**src/rtl/frog_pkg.sv**
```systemverilog
// Shared types for the Frogger key conditioner.
// Key indices, arbitration states and small bit-vector helpers.
package frog_pkg;

    localparam int NUM_KEYS = 4;

    typedef enum logic [1:0] {
        KEY_L,
        KEY_R,
        KEY_U,
        KEY_D
    } key_e;

    typedef enum logic [1:0] {
        IDLE,
        FIRE,
        HOLD
    } kc_state_e;

    function automatic logic [2:0] popcnt(
        input logic [NUM_KEYS-1:0] v
    );
        logic [2:0] c;
        c = '0;
        for (int i = 0; i < NUM_KEYS; i++) begin
            c = c + {2'b00, v[i]};
        end
        return c;
    endfunction

    // Lowest set bit wins; callers only use it when exactly one bit is set.
    function automatic key_e key_index(
        input logic [NUM_KEYS-1:0] v
    );
        key_e k;
        k = KEY_L;
        for (int i = NUM_KEYS - 1; i >= 0; i--) begin
            if (v[i]) begin
                k = key_e'(i[1:0]);
            end
        end
        return k;
    endfunction

endpackage

```
**src/rtl/frog_key_conditioner_debounce.sv**
```systemverilog
// One raw active-low key: two-flop synchroniser, stability counter,
// debounced level and a one-cycle press event.
module key_debounce
    import frog_pkg::*;
#(
    parameter int DEBOUNCE_CYCLES = 16
) (
    input  logic Clock,
    input  logic reset,
    input  logic key_n,
    output logic pressed,
    output logic press_evt
);

    localparam int CNT_W = $clog2(DEBOUNCE_CYCLES);
    localparam logic [CNT_W-1:0] CNT_LAST = CNT_W'(DEBOUNCE_CYCLES - 1);

    logic             sync1_q, sync1_d;
    logic             sync2_q, sync2_d;
    logic             stable_q, stable_d;
    logic             evt_q, evt_d;
    logic [CNT_W-1:0] cnt_q, cnt_d;

    always_comb begin
        sync1_d  = key_n;
        sync2_d  = sync1_q;
        stable_d = stable_q;
        cnt_d    = '0;
        evt_d    = 1'b0;
        // Any sample agreeing with the stable level restarts the count.
        if (sync2_q != stable_q) begin
            if (cnt_q == CNT_LAST) begin
                stable_d = sync2_q;
                evt_d    = ~sync2_q;
            end else begin
                cnt_d = cnt_q + 1'b1;
            end
        end
    end

    always_ff @(posedge Clock or negedge reset) begin
        if (!reset) begin
            sync1_q  <= 1'b1;
            sync2_q  <= 1'b1;
            stable_q <= 1'b1;
            evt_q    <= 1'b0;
            cnt_q    <= '0;
        end else begin
            sync1_q  <= sync1_d;
            sync2_q  <= sync2_d;
            stable_q <= stable_d;
            evt_q    <= evt_d;
            cnt_q    <= cnt_d;
        end
    end

    assign pressed   = ~stable_q;
    assign press_evt = evt_q;

endmodule

```
**src/rtl/frog_key_conditioner.sv**
```systemverilog
// Frogger key front end: debounces four buttons and arbitrates them
// into single registered move pulses, rejecting overlapping presses.
module frog_key_conditioner
    import frog_pkg::*;
#(
    parameter int DEBOUNCE_CYCLES = 16
) (
    input  logic       Clock,
    input  logic       reset,
    input  logic [3:0] keys_n,
    output logic       L,
    output logic       R,
    output logic       U,
    output logic       D,
    output logic       busy
);

    logic [NUM_KEYS-1:0] held_vec;
    logic [NUM_KEYS-1:0] evt_vec;
    logic [2:0]          held_cnt;
    logic [2:0]          evt_cnt;

    kc_state_e           state_q, state_d;
    key_e                key_q, key_d;
    logic [NUM_KEYS-1:0] out_q, out_d;

    for (genvar k = 0; k < NUM_KEYS; k++) begin : g_key
        key_debounce #(
            .DEBOUNCE_CYCLES(DEBOUNCE_CYCLES)
        ) u_db (
            .Clock    (Clock),
            .reset    (reset),
            .key_n    (keys_n[k]),
            .pressed  (held_vec[k]),
            .press_evt(evt_vec[k])
        );
    end

    assign held_cnt = popcnt(held_vec);
    assign evt_cnt  = popcnt(evt_vec);

    always_comb begin
        state_d = state_q;
        key_d   = key_q;
        out_d   = '0;
        unique case (state_q)
            IDLE: begin
                if (evt_cnt == 3'd1 && held_cnt == 3'd1) begin
                    state_d = FIRE;
                    key_d   = key_index(evt_vec);
                end else if (evt_cnt != 3'd0) begin
                    state_d = HOLD;
                end
            end
            FIRE: state_d = HOLD;
            HOLD: begin
                if (held_cnt == 3'd0) begin
                    state_d = IDLE;
                end
            end
            default: state_d = IDLE;
        endcase
        // Pulse register loads alongside the FIRE state so it lasts one cycle.
        if (state_d == FIRE) begin
            out_d = NUM_KEYS'(1) << key_d;
        end
    end

    always_ff @(posedge Clock or negedge reset) begin
        if (!reset) begin
            state_q <= IDLE;
            key_q   <= KEY_L;
            out_q   <= '0;
        end else begin
            state_q <= state_d;
            key_q   <= key_d;
            out_q   <= out_d;
        end
    end

    assign L    = out_q[KEY_L];
    assign R    = out_q[KEY_R];
    assign U    = out_q[KEY_U];
    assign D    = out_q[KEY_D];
    assign busy = (state_q != IDLE);

endmodule

```
**config.mk**
```make
export PLATFORM = asap7
export DESIGN_NAME = frog_key_conditioner
export DESIGN_NICKNAME = d
export VERILOG_FILES = /design/src/rtl/frog_pkg.sv /design/src/rtl/frog_key_conditioner_debounce.sv /design/src/rtl/frog_key_conditioner.sv
export SDC_FILE = /design/constraint.sdc
export NUM_CORES = 1
export LEC_CHECK = 0
export BUFFER_PORTS_ARGS = -buffer_cell BUFx2_ASAP7_75t_R
export CORE_UTILIZATION = 62
export CORNER = TC
export CTS_BUF_LIST = BUFx16f_ASAP7_75t_R
export DETAILED_ROUTE_END_ITERATION = 10
export GPL_ROUTABILITY_DRIVEN = 0
export GPL_TIMING_DRIVEN = 0
export PLACE_DENSITY = 0.79
export SLEW_MARGIN = 20
export SYNTH_ARGS = -nofsm -noshare
export SYNTH_HDL_FRONTEND = slang
export SYNTH_SLANG_ARGS = --single-unit
```
**constraint.sdc**
```tcl
# times in ps, capacitances in fF
create_clock -name Clock -period 390 [get_ports Clock]
set_input_delay 19.5 -clock Clock [delete_from_list [all_inputs] [get_ports Clock]]
set_output_delay 19.5 -clock Clock [all_outputs]
set_load 2 [all_outputs]
```
Word-level counts from Yosys, hierarchy flattened
Cells that the tools add are included.
{"block": "totals", "ff_bits": 40, "inputBits": 6, "output_inout_bits": 5, "elab_cells": 91}
{"block": "classes", "n_addsub": 10, "eq_ne": 13, "shift": 1, "mux": 27, "bitwise_logic": 8, "n_reduce_logical": 9}
{"op": "two-way mux 4 bit", "count": 9}
{"op": "two-way mux 2 bit", "count": 9}
{"op": "adder 4 x 1 -> 4 bit, second input constant", "count": 4}
{"op": "== test 4 bit, second input constant", "count": 4}
{"op": "two-way mux 1 bit", "count": 8}
{"op": "inverter 1 bit", "count": 8}
{"op": "AND reduction 2 bit", "count": 4}
{"op": "adder 2 x 1 -> 3 bit", "count": 2}
{"op": "adder 3 x 1 -> 3 bit", "count": 2}
{"op": "== test 3 x 1 -> 1 bit, second input constant", "count": 2}
{"op": "case mux 2 bit (3 select lines)", "count": 1}
{"op": "adder 1 x 1 -> 2 bit", "count": 2}
{"op": "== test 2 x 1 -> 1 bit, second input constant", "count": 2}
{"op": "inequality test 1 bit", "count": 4}
{"op": "<< shifter 1 x 2 -> 4 bit, first input constant", "count": 1}
{"op": "zero test 3 bit", "count": 1}
{"op": "nonzero test 3 bit", "count": 1}
{"op": "== test 2 bit, second input constant", "count": 1}
{"op": "zero test 2 bit", "count": 1}
{"op": "nonzero test 2 bit", "count": 1}
{"op": "logical AND 1 bit", "count": 1}

Longest topological paths before layout
Gate-level depths: netlist of the first run.
{"block": "logic_depth", "word_depth": 10, "mapped_depth": 5, "mapped_depth_nobuf": 5}

Modules after synthesis
A second synthesis of the first run with hierarchy kept.
{"block": "unflattened", "hier_cells": 145, "area_unflattened_um2": 23.838}
{"module": "key_debounce", "instances": 4, "cells_each": 26, "area_per_inst_um2": 4.636, "seq_area_each_um2": 3.033}
{"module": "frog_key_conditioner", "instances": 1, "cells_each": 41, "area_per_inst_um2": 5.293, "seq_area_each_um2": 2.274}

Worst setup path after synthesis of the first run
Ideal clock, no wire load.
{"block": "synth_path", "kind": "register -> register", "startpoint": "register g_key[0].u_db.stable_q", "endpoint": "register out_q[2]", "setup_ps": 22.0, "arrival_time_ps": 217.7, "required_ps": 368.0, "path_slack_ps": 150.3, "path_stages_with_launch": 6, "path_buffers": 0, "synth_period_minus_slack_ps": 239.7, "cell_sequence": "DFFASRHQNx1 -> OR2x2 -> XNOR2x1 -> AND5x2 -> AND2x4 -> AND4x2"}
{"block": "synth_between", "elab_chain_cells": 10, "word_cells_on_any_way": 15, "classes_between": "3 x add/sub; 2 x eq/ne; 1 x shift; 6 x mux; 1 x bitwise; 2 x reduce/logical"}
{"element": "start: declaration", "line_no": "frog_key_conditioner_debounce.sv:20", "text": "logic stable_q, stable_d;"}
{"element": "start signal: assignment", "line_no": "frog_key_conditioner_debounce.sv:51", "text": "stable_q <= stable_d;"}
{"element": "inverter 1 bit (*)", "line_no": "frog_key_conditioner_debounce.sv:57", "text": "assign pressed = ~stable_q;"}
{"element": "adder 1 x 1 -> 2 bit (*)", "line_no": "frog_pkg.sv:26", "text": "c = c + {2'b00, v[i]};"}
{"element": "adder 2 x 1 -> 3 bit (*)", "line_no": "frog_pkg.sv:26"}
{"element": "adder 3 x 1 -> 3 bit (*)", "line_no": "frog_pkg.sv:26"}
{"element": "== test 3 x 1 -> 1 bit", "line_no": "frog_key_conditioner.sv:48", "text": "if (evt_cnt == 3'd1 && held_cnt == 3'd1) begin"}
{"element": "logical AND 1 bit", "line_no": "frog_key_conditioner.sv:48"}
{"element": "two-way mux 2 bit", "line_no": "frog_key_conditioner.sv:48"}
{"element": "case mux 2 bit (3 select lines) (*)", "line_no": "frog_key_conditioner.sv:46", "text": "unique case (state_q)"}
{"element": "net state_d[0]", "line_no": "frog_key_conditioner.sv:23", "text": "kc_state_e state_q, state_d;"}
{"element": "== test 2 x 1 -> 1 bit (*)", "line_no": "frog_key_conditioner.sv:64", "text": "if (state_d == FIRE) begin"}
{"element": "two-way mux 4 bit (*)", "line_no": "frog_key_conditioner.sv:64"}
{"element": "net out_d[2]", "line_no": "frog_key_conditioner.sv:25", "text": "logic [NUM_KEYS-1:0] out_q, out_d;"}
{"element": "end signal: assignment", "line_no": "frog_key_conditioner.sv:77", "text": "out_q <= out_d;"}
{"element": "end: declaration", "line_no": "frog_key_conditioner.sv:25"}
Mark *: on every way through the listed nets, which the timed path passes. The rest lies on a longest branch.
A chain may end at the register's enable or synchronous reset.

Worst setup path in the final report of the first run
{"block": "layout_path", "startpoint": "register g_key[1].u_db.evt_q", "endpoint": "register out_q[2]"}
{"block": "layout_between", "elab_chain_cells": 9, "word_cells_on_any_way": 16, "classes_between": "3 x add/sub; 2 x eq/ne; 1 x shift; 8 x mux; 2 x reduce/logical"}
{"element": "start: declaration", "line_no": "frog_key_conditioner_debounce.sv:21", "text": "logic evt_q, evt_d;"}
{"element": "start signal: assignment", "line_no": "frog_key_conditioner_debounce.sv:52", "text": "evt_q <= evt_d;"}
{"element": "adder 1 x 1 -> 2 bit (*)", "line_no": "frog_pkg.sv:26"}
{"element": "adder 2 x 1 -> 3 bit (*)", "line_no": "frog_pkg.sv:26"}
{"element": "adder 3 x 1 -> 3 bit (*)", "line_no": "frog_pkg.sv:26"}
{"element": "nonzero test 3 bit or == test 3 x 1 -> 1 bit (tied branches)", "line_no": "frog_key_conditioner.sv:51, frog_key_conditioner.sv:48"}
{"element": "two-way mux 2 bit or logical AND 1 bit (tied branches)", "line_no": "frog_key_conditioner.sv:51, frog_key_conditioner.sv:48"}
{"element": "two-way mux 2 bit (*)", "line_no": "frog_key_conditioner.sv:48"}
{"element": "case mux 2 bit (3 select lines) (*)", "line_no": "frog_key_conditioner.sv:46"}
{"element": "net state_d[0]", "line_no": "frog_key_conditioner.sv:23"}
{"element": "== test 2 x 1 -> 1 bit (*)", "line_no": "frog_key_conditioner.sv:64"}
{"element": "two-way mux 4 bit (*)", "line_no": "frog_key_conditioner.sv:64"}
{"element": "net out_d[2]", "line_no": "frog_key_conditioner.sv:25"}
Marks and branches as above.

==> results of run 1 <==
[registers in the layout, indices dropped and copies added (netlist names)]
signal,count
g_key.u_db.cnt_q,16
g_key.u_db.press_evt,4
g_key.u_db.stable_q,4
g_key.u_db.sync1_q,4
g_key.u_db.sync2_q,4
out_q,4
state_q,2
[report_power, final]
group	switching (uW)	total (uW)	internal, uW	leakage [uW]
Sequential	4.27	83.1	78.8	0.00585
Clock	44.8	135	90.1	0.00269
Combinational	8.02	16.1	8.02	0.0113
Total	57.1	234	177	0.0198
[through the flow]
step / hold slack (ps) / utilization / area (um^2) / worst slack [ps]
final: 10.16 / 0.8117 / 29.42 / 139.6
after global routing: 15.27 / 0.8117 / 29.42 / 134.7
after detailed placement: 25.05 / 0.7470 / 27.08 / 140.3
after global placement: 24.87 / 0.7470 / 27.08 / 143.7
after CTS: 14.31 / 0.8117 / 29.42 / 141.0
after floorplan: -7.168 / - / 25.06 / 150.3
[critical path, cell delays in order, from the launching register on]
cell	delay (ps)
DFFASRHQNx1	76
XOR2x2	50
XNOR2x1	23
AO21x2	25
AND2x4	22
AND4x2	35
[cell families after synthesis]
logic type             count (synthesis)  share of synthesized area
AND/OR/NAND/NOR                       52                     0.2108
XOR/XNOR                              11                    0.07649
buffers and inverters                 21                    0.03918
AO/OA/AOI/OAI                         12                    0.05721
flip-flops                            38                     0.6144
other                                  1                   0.001866
[metal layers]
metal / share of wire / routed length (um)
M7: 0 / 0
M6: 0 / 0
M5: 0.023 / 7
M4: 0.075 / 23
M3: 0.56 / 173
M2: 0.34 / 104
[cells in the final DEF, fill, tap and decap left out]
| master | n |
|---|---|
| OR3x1 | 5 |
| BUFx2 | 18 |
| INVx2 | 2 |
| AOI22x1 | 1 |
| AND2x4 | 1 |
| AO32x1 | 1 |
| AO21x2 | 1 |
| OAI21x1 | 4 |
| NOR2x1 | 3 |
| AND2x2 | 8 |
| NOR3x1 | 1 |
| INVx1 | 22 |
| XNOR2x1 | 2 |
| TIEHIx1 | 38 |
| DFFASRHQNx1 | 38 |
| OR2x2 | 5 |
| AND3x1 | 14 |
| AND5x1 | 1 |
| AND4x2 | 1 |
| OA21x2 | 5 |
| AND5x2 | 1 |
| BUFx16f | 5 |
| XOR2x2 | 9 |
| NAND2x1 | 12 |
[cell usage after synthesis]
| cell type | instances | area (um^2) |
|---|---|---|
| TIEHIx1 | 1 | 0.04374 |
| OAI21x1 | 4 | 0.4666 |
| XNOR2x1 | 2 | 0.3499 |
| OR3x1 | 5 | 0.4374 |
| OR2x2 | 5 | 0.4374 |
| AOI22x1 | 1 | 0.1458 |
| AND4x2 | 1 | 0.1166 |
| AND3x1 | 14 | 1.225 |
| INVx1 | 21 | 0.9185 |
| AO32x1 | 1 | 0.1166 |
| AND5x2 | 1 | 0.2916 |
| AND2x4 | 1 | 0.1458 |
| NAND2x1 | 12 | 1.050 |
| DFFASRHQNx1 | 38 | 14.41 |
| AND2x2 | 8 | 0.6998 |
| OA21x2 | 5 | 0.5103 |
| XOR2x2 | 9 | 1.443 |
| AO21x2 | 1 | 0.1021 |
| AND5x1 | 1 | 0.1166 |
| NOR3x1 | 1 | 0.1604 |
| NOR2x1 | 3 | 0.2624 |
[final timing paths]
kind,slack (ps),from,depth (start not counted),to
hold reg to reg,46,g_key[0].u_db.sync1_q$_DFF_PN1_,1,g_key[0].u_db.sync2_q$_DFF_PN1_
setup reg to reg,140,g_key[1].u_db.press_evt$_DFF_PN0_,5,out_q[2]$_DFF_PN0_
hold / removal,10,reset,1,g_key[2].u_db.cnt_q[1]$_DFF_PN0_
max in group asynchronous,296,reset,1,g_key[0].u_db.stable_q$_DFFE_PN1P_
setup / recovery,140,g_key[1].u_db.press_evt$_DFF_PN0_,5,out_q[2]$_DFF_PN0_
min in group Clock,15,keys_n[1],3,g_key[1].u_db.sync1_q$_DFF_PN1_
[timing repair]
item / CTS / global route
gates resized for setup: 0 / 0
hold buffers: 8 / 0
endpoints found under the hold margin: 4 / 0
[area by class of cell]
class / instances / area (um^2)
sequential: 38 / 14.41
fill: 163 / 6.823
tap: 44 / 1.283
multi-input combinational: 75 / 8.077
timing repair buffer: 18 / 1.312
clock inverter: 3 / 0.1604
clock buffer: 5 / 1.604
tie: 38 / 1.662
inverter: 21 / 0.9185
==> results.json, run 1 <==
{
  "seq_area_frac_synth": 0.6144,
  "cellPowerDensity_mw_per_mm2": 7954,
  "port_buffers": 10,
  "ir_drop_v": 0.003218,
  "synth.distinct_cells": 21,
  "cts_inserted_buffers": 5,
  "via_count": 1296,
  "drt_iter0_markers": 18,
  "grt_use_m2": 0.1345,
  "synth_area_um2": 23.45,
  "fmax_mhz": 3994,
  "antennaDiodeCount": 0,
  "wire_per_inst_um": 1.273,
  "dieWidth_um": 8.149,
  "grt_pass1_wl_um": 542,
  "m4_usage": 0.02663,
  "finalMaxSlewViolations": 0,
  "p_leak_uw": 0.01980,
  "hpwl_um": 216.1,
  "path_class": "register to register",
  "via_per_inst": 5.355,
  "status": "finished clean",
  "maxCapViolCount": 0,
  "drive_gt1_frac": 0.2828,
  "worst_pin_slew_ps": 176.8,
  "clockRootBuffer": "BUFx16f",
  "tns_ps": 0,
  "cts.sinks": 38,
  "required_ps": 410,
  "clk_pin_slew_worst_paths_ps": 10,
  "setup_violations": 0,
  "cts_tree": "done",
  "syn_to_final_growth_pct": 25.50,
  "clock_path_buffers": 2,
  "htreeDepth": 2,
  "finalPower_uw": 234.0,
  "die-area_um2": 66.41,
  "rows": 22,
  "globalRoutem3Util": 0.1309,
  "io_pins": 11,
  "clock_latency_ps": 39,
  "fin_cells": 242,
  "fin_crit_sh": 0.6420,
  "final_nets": 203,
  "worstPathMaxFanout": 6,
  "yosysWarnings": 1,
  "postCtsSetupBuffers": 0,
  "cp.arrival_ps": 270,
  "grt_pass1_vias": 1237,
  "grt_overflow_total": 0,
  "drtAntennaViolNets": 0,
  "grt_max_degree": 39,
  "endpoint_kind": "register",
  "top_usage_layer": "M2",
  "min_period_ps": 250.4,
  "grt_util_all_layers": 0.06391,
  "first_pass_iters": 2,
  "core_area_um2": 36.25,
  "cp-start-kind": "register",
  "skew_ps": 1.897,
  "synth_cells": 135,
  "routed_wl_um": 308,
  "initial_utilization": 0.6468,
  "die_h_um": 8.149,
  "ys_seq_elements": 38,
  "rsz0062_at_grt": "false",
  "relSlewSlack": 0.4476,
  "drc": 0,
  "min-delay-path-class": "input port to asynchronous set/reset pin",
  "place_inst": 226,
  "avgSynthCellArea_um2": 0.1737,
  "hold_violations": 0
}
Note: power is estimated with default switching activity, not from simulation.
==> run 2: changes to the inputs <==
- CORE_UTILIZATION: 62 -> 59
- PLACE_DENSITY: 0.79 -> 0.76
- clock period: 390 -> 246 ps (I/O delays scaled with it)
==> results.json, run 2 (synthesized netlist as in run 1, its figures left out) <==
{
  "status": "finished clean",
  "drc": 0,
  "hold_violations": 0,
  "core_area_um2": 38.90,
  "place_inst": 228,
  "clk_pin_slew_worst_paths_ps": 10,
  "via_per_inst": 5.242,
  "wire_per_inst_um": 1.214,
  "path_cells": "XOR2x2 -> XNOR2x1 -> AO21x2 -> AND2x4 -> AND4x2",
  "rsz0062_at_grt": "false",
  "endpoint_kind": "register",
  "syn_to_final_growth_pct": 28.73,
  "hpwl_um": 218.5,
  "min_period_ps": 241.4,
  "port_buffers": 10,
  "ir_drop_v": 0.005919,
  "cts.sinks": 38,
  "clock_latency_ps": 40,
  "r2r_cells": 5,
  "die-area_um2": 68.94,
  "cp-start-kind": "register",
  "tns_ps": 0,
  "path_class": "register to register",
  "worst_pin_slew_ps": 180.6,
  "preCtsSetupSlack_ps": -2.266,
  "maxCapViolCount": 0,
  "fin_crit_sh": 0.9812,
  "skew_ps": 3.130,
  "grt_overflow_total": 0,
  "grt_util_all_layers": 0.06331,
  "finalMaxSlewViolations": 0,
  "grt_pass1_wl_um": 538,
  "final_cell_mix": "DFFASRHQNx1, TIEHIx1, INVx1",
  "cts_inserted_buffers": 5,
  "rows": 23,
  "relSlewSlack": 0.4357,
  "multi_input_area_um2": 8.077,
  "top_register": "g_key.u_db.cnt_q",
  "die_h_um": 8.303,
  "drive_gt1_frac": 0.3107,
  "htreeDepth": 2,
  "io_pins": 11,
  "cp.arrival_ps": 261,
  "fin_ws_ps": 4.619,
  "cellPowerDensity_mw_per_mm2": 12300,
  "via_count": 1321,
  "holdWs_ps": 5.513,
  "final_util": 0.7759,
  "required_ps": 266,
  "clock_path_buffers": 2,
  "final_nets": 211,
  "drt_iter0_markers": 23,
  "fmax_mhz": 4143,
  "clockRootBuffer": "BUFx16f",
  "grt_pass1_vias": 1319,
  "cts_tree": "done",
  "critPathMaxStageDelay_ps": 70,
  "min-delay-path-class": "input port to asynchronous set/reset pin",
  "fin_cells": 252,
  "first_pass_iters": 2,
  "initial_utilization": 0.6027,
  "regArea_um2": 14.41,
  "critPathTopFamily": "flip-flops",
  "final.fill_count": 186,
  "grt_max_degree": 39,
  "largest_reg_flops": 16,
  "cp_num_cells": 5,
  "crit_path_top_delay_cell": "DFFASRHQNx1",
  "setup_violations": 0,
  "worstPathMaxFanout": 5,
  "antennaDiodeCount": 0,
  "p_leak_uw": 0.02147,
  "drtAntennaViolNets": 0,
  "dieWidth_um": 8.303,
  "routed_wl_um": 306,
  "cp.buffers_inverters": 0
}
## run 2: repair_timing
action / in CTS / in global routing
endpoints found under the hold margin: 4 / 0
endpoints found under the setup margin: 1 / 0
hold buffers: 8 / 0
setup buffers: 8 / 0
gates resized for setup: 0 / 0
## run 2: final cells by class
type,instances,area share
flip-flops and latches,38,0.4773
multi-input cells,75,0.2676
repair buffers,26,0.06667
tie cells,38,0.05507
clock buffers,5,0.05314
well taps,46,0.04444
inverters,21,0.03043
clock inverters,3,0.005314
## run 2: path summary, 6_finish.rpt
check	startpoint	end	slack, ps
setup / recovery	g_key[0].u_db.press_evt$_DFF_PN0_	out_q[2]$_DFF_PN0_	5
hold / removal	reset	g_key[2].u_db.cnt_q[1]$_DFF_PN0_	6
setup reg to reg	g_key[0].u_db.press_evt$_DFF_PN0_	out_q[2]$_DFF_PN0_	5
hold reg to reg	g_key[1].u_db.sync1_q$_DFF_PN1_	g_key[1].u_db.sync2_q$_DFF_PN1_	47
max in group asynchronous	reset	g_key[3].u_db.stable_q$_DFFE_PN1P_	159
min in group Clock	keys_n[1]	g_key[1].u_db.sync1_q$_DFF_PN1_	8
## run 2: layer usage
metal  track usage  part of all wire  vias to the layer above  wire (um)
M7               0                 0                        -          0
M6               0                 0                        0          0
M5         0.02498             0.033                        0         10
M4         0.02683             0.052                       10         16
M3          0.1401              0.57                       45        174
M2          0.1183              0.34                      742        105
M1               -                 -                      524          -
## run 2: power by group
group          switching [uW]  leakage [uW]  total, uW  internal (uW)
Clock                    71.2       0.00269        214            143
Sequential               6.75       0.00585        132            125
Combinational            12.7        0.0129       25.5           12.8
Total                    90.7        0.0215        371            280
## run 2: stage by stage
step / power, uW / instance area [um^2]
finish: 371.1 / 30.18
detailed placement: 156.8 / 27.13
floorplan: 150.1 / 25.06
global placement: 155.9 / 27.13
global route: 381.3 / 30.18
CTS: 372.6 / 30.18
==> run 3: changes to the inputs <==
- ABC_AREA: not set -> 1
==> results.json, run 3 <==
{
  "avgSynthCellArea_um2": 0.1574,
  "cts_inserted_buffers": 5,
  "grt_pass1_wl_um": 587,
  "swShare": 0.2406,
  "status": "finished, violations left",
  "hpwl_um": 242,
  "top_register": "g_key.u_db.cnt_q",
  "core_area_um2": 39.91,
  "syn_to_final_growth_pct": 24.13,
  "min_period_ps": 229.0,
  "clk_pin_slew_worst_paths_ps": 9,
  "cts_resized": 0,
  "grt_overflow_total": 0,
  "final.fill_count": 175,
  "synth_top_area_cell": "DFFASRHQNx1",
  "initial_utilization": 0.6193,
  "skew_ps": 2.215,
  "preCtsSetupSlack_ps": 15.79,
  "path_class": "register to register",
  "drive_gt1_frac": 0.2055,
  "dpl_cell_area_um2": 28.40,
  "yosysMostFrequentCell": "DFFASRHQNx1",
  "worst_pin_slew_ps": 186.3,
  "cts_tree": "done",
  "worstPathMaxFanout": 5,
  "synth_commonest_cells": "DFFASRHQNx1, INVx1, NOR2x1",
  "cp.arrival_ps": 250,
  "fin_cells": 265,
  "finalMaxSlewViolations": 0,
  "holdWs_ps": -0.2914,
  "p_int_uw": 274.6,
  "synth_area_leaders": "DFFASRHQNx1, NOR2x1, NAND2x1",
  "p_sw_uw": 87.02,
  "drt_iter0_markers": 54,
  "endpoint_kind": "register",
  "synth_area_um2": 24.71,
  "via_per_inst": 5.177,
  "hold_violations": 2,
  "grt_pass1_vias": 1327,
  "relSlewSlack": 0.4177,
  "r2r-start": "g_key[1].u_db.stable_q$_DFFE_PN1P_",
  "regArea_um2": 14.41,
  "via_count": 1372,
  "place_inst": 250,
  "clockRootBuffer": "BUFx16f",
  "cp-start-kind": "register",
  "min-delay-path-class": "input port to asynchronous set/reset pin",
  "required_ps": 267,
  "cts.sinks": 38,
  "rows": 23,
  "ys.flop_type": "DFFASRHQNx1",
  "first_pass_iters": 4,
  "ys_seq_elements": 38,
  "die_h_um": 8.471,
  "cp-startpoint": "g_key[1].u_db.stable_q$_DFFE_PN1P_",
  "rsz0062_at_grt": "false",
  "largest_reg_flops": 16,
  "fmax_mhz": 4366,
  "yosysWarnings": 1,
  "wire_per_inst_um": 1.242,
  "setup_violations": 0,
  "tns_ps": 0,
  "synth_top_area_share": 0.5829,
  "ir_drop_v": 0.006034,
  "combPwrFrac": 0.062,
  "clock_latency_ps": 39,
  "clock_path_buffers": 2,
  "dieWidth_um": 8.471,
  "clkPwrFrac": 0.578,
  "htreeDepth": 2,
  "cellPowerDensity_mw_per_mm2": 11790,
  "grt_util_all_layers": 0.06761,
  "fin_ws_ps": 16.95,
  "async_reset_ff_frac": 1.000,
  "drc": 0,
  "port_buffers": 10,
  "final_nets": 225,
  "final_util": 0.7687,
  "final_cell_mix": "DFFASRHQNx1, TIEHIx1, INVx1",
  "synth_cells": 157,
  "p_leak_uw": 0.01950,
  "die-area_um2": 71.76,
  "postLayoutCellArea_um2": 30.68,
  "drtAntennaViolNets": 0,
  "pwr-share-seq": 0.360,
  "failed_checks": "negative hold slack",
  "routed_wl_um": 329,
  "fin_crit_sh": 0.9311,
  "antennaDiodeCount": 0,
  "grt_max_degree": 39,
  "synth.distinct_cells": 20,
  "maxCapViolCount": 0,
  "seq_area_frac_synth": 0.5829,
  "multi_input_area_um2": 8.850,
  "io_pins": 11
}
[run 3: changes by cell type in the layout (fill, tap and decap cells not counted), sizes merged, moves of 3 or more]
cell,before,now
BUF,31,23
OAI21,4,1
XNOR2,2,5
XOR2,9,0
NAND2,12,21
NOR2,3,22
INV,24,34
AND2,9,6
OR2,5,0
[run 3: logic make-up (layout without fill, tap and decap cells)]
kind of cell    after synthesis  in the layout  synth area share
xor+xnor                      5              5           0.03245
compound gates               10             10           0.04484
buf+inv                      32             57           0.05723
flops                        38             38            0.5829
simple gates                 71             71            0.2808
other cells                   1             38          0.001770
[run 3: critical path: stages, from the launching register on]
cell and delay (ps):
DFFASRHQNx1 79, NOR2x1 27, XNOR2x2 39, NOR2x2 16
NAND3x2 23, AND2x4 25
[run 3: layout make-up]
type | instances | share of cell area
flip-flops and latches | 38 | 0.4696
multi-input cells | 86 | 0.2885
tie cells | 38 | 0.05418
clock buffers | 5 | 0.05228
inverters | 32 | 0.04610
well taps | 46 | 0.04373
repair buffers | 18 | 0.04278
clock inverters | 2 | 0.002852
[run 3: through the flow]
| step | total power, uW | hold slack (ps) |
|---|---|---|
| floorplan | 145.2 | -14.37 |
| global placement | 150.8 | 17.70 |
| detailed placement | 151.9 | 17.79 |
| CTS | 362.9 | 7.097 |
| global route | 371.1 | 7.935 |
| finish | 361.6 | -0.2914 |
[run 3: path summary, 6_finish.rpt]
check                                                   endpoint  slack, ps  cells after the start
worst min register to register   g_key[2].u_db.sync2_q$_DFF_PN1_         46                      1
max in group asynchronous        g_key[3].u_db.sync2_q$_DFF_PN1_        154                      1
worst min-delay path            g_key[2].u_db.cnt_q[3]$_DFF_PN0_       -0.3                      1
worst max register to register              state_q[1]$_DFF_PN0_         17                      5
worst max-delay path                        state_q[1]$_DFF_PN0_         17                      5
min in group Clock               g_key[3].u_db.sync1_q$_DFF_PN1_          9                      3
[run 3: metal layers]
metal,share of wire,vias to the layer above,wire [um],track usage
M1,-,554,-,-
M2,0.32,762,104,0.1239
M3,0.59,48,195,0.1575
M4,0.073,8,24,0.02941
M5,0.015,0,5,0.01701
M6,0,0,0,0
M7,0,-,0,0
[run 3: power groups by stage]
stage,sequential [uW],combinational (uW),clock [uW]
final,130,22.4,209
after global placement,131,19.5,0
after global routing,130,24.1,217
after CTS,130,22.2,211
after floorplan,131,14.1,0
after detailed placement,132,20.0,0
[run 3: timing repair]
action | 4_1_cts | 5_1_grt
hold buffers | 8 | 0
setup buffers | 0 | 0
hold endpoints to repair | 4 | 0
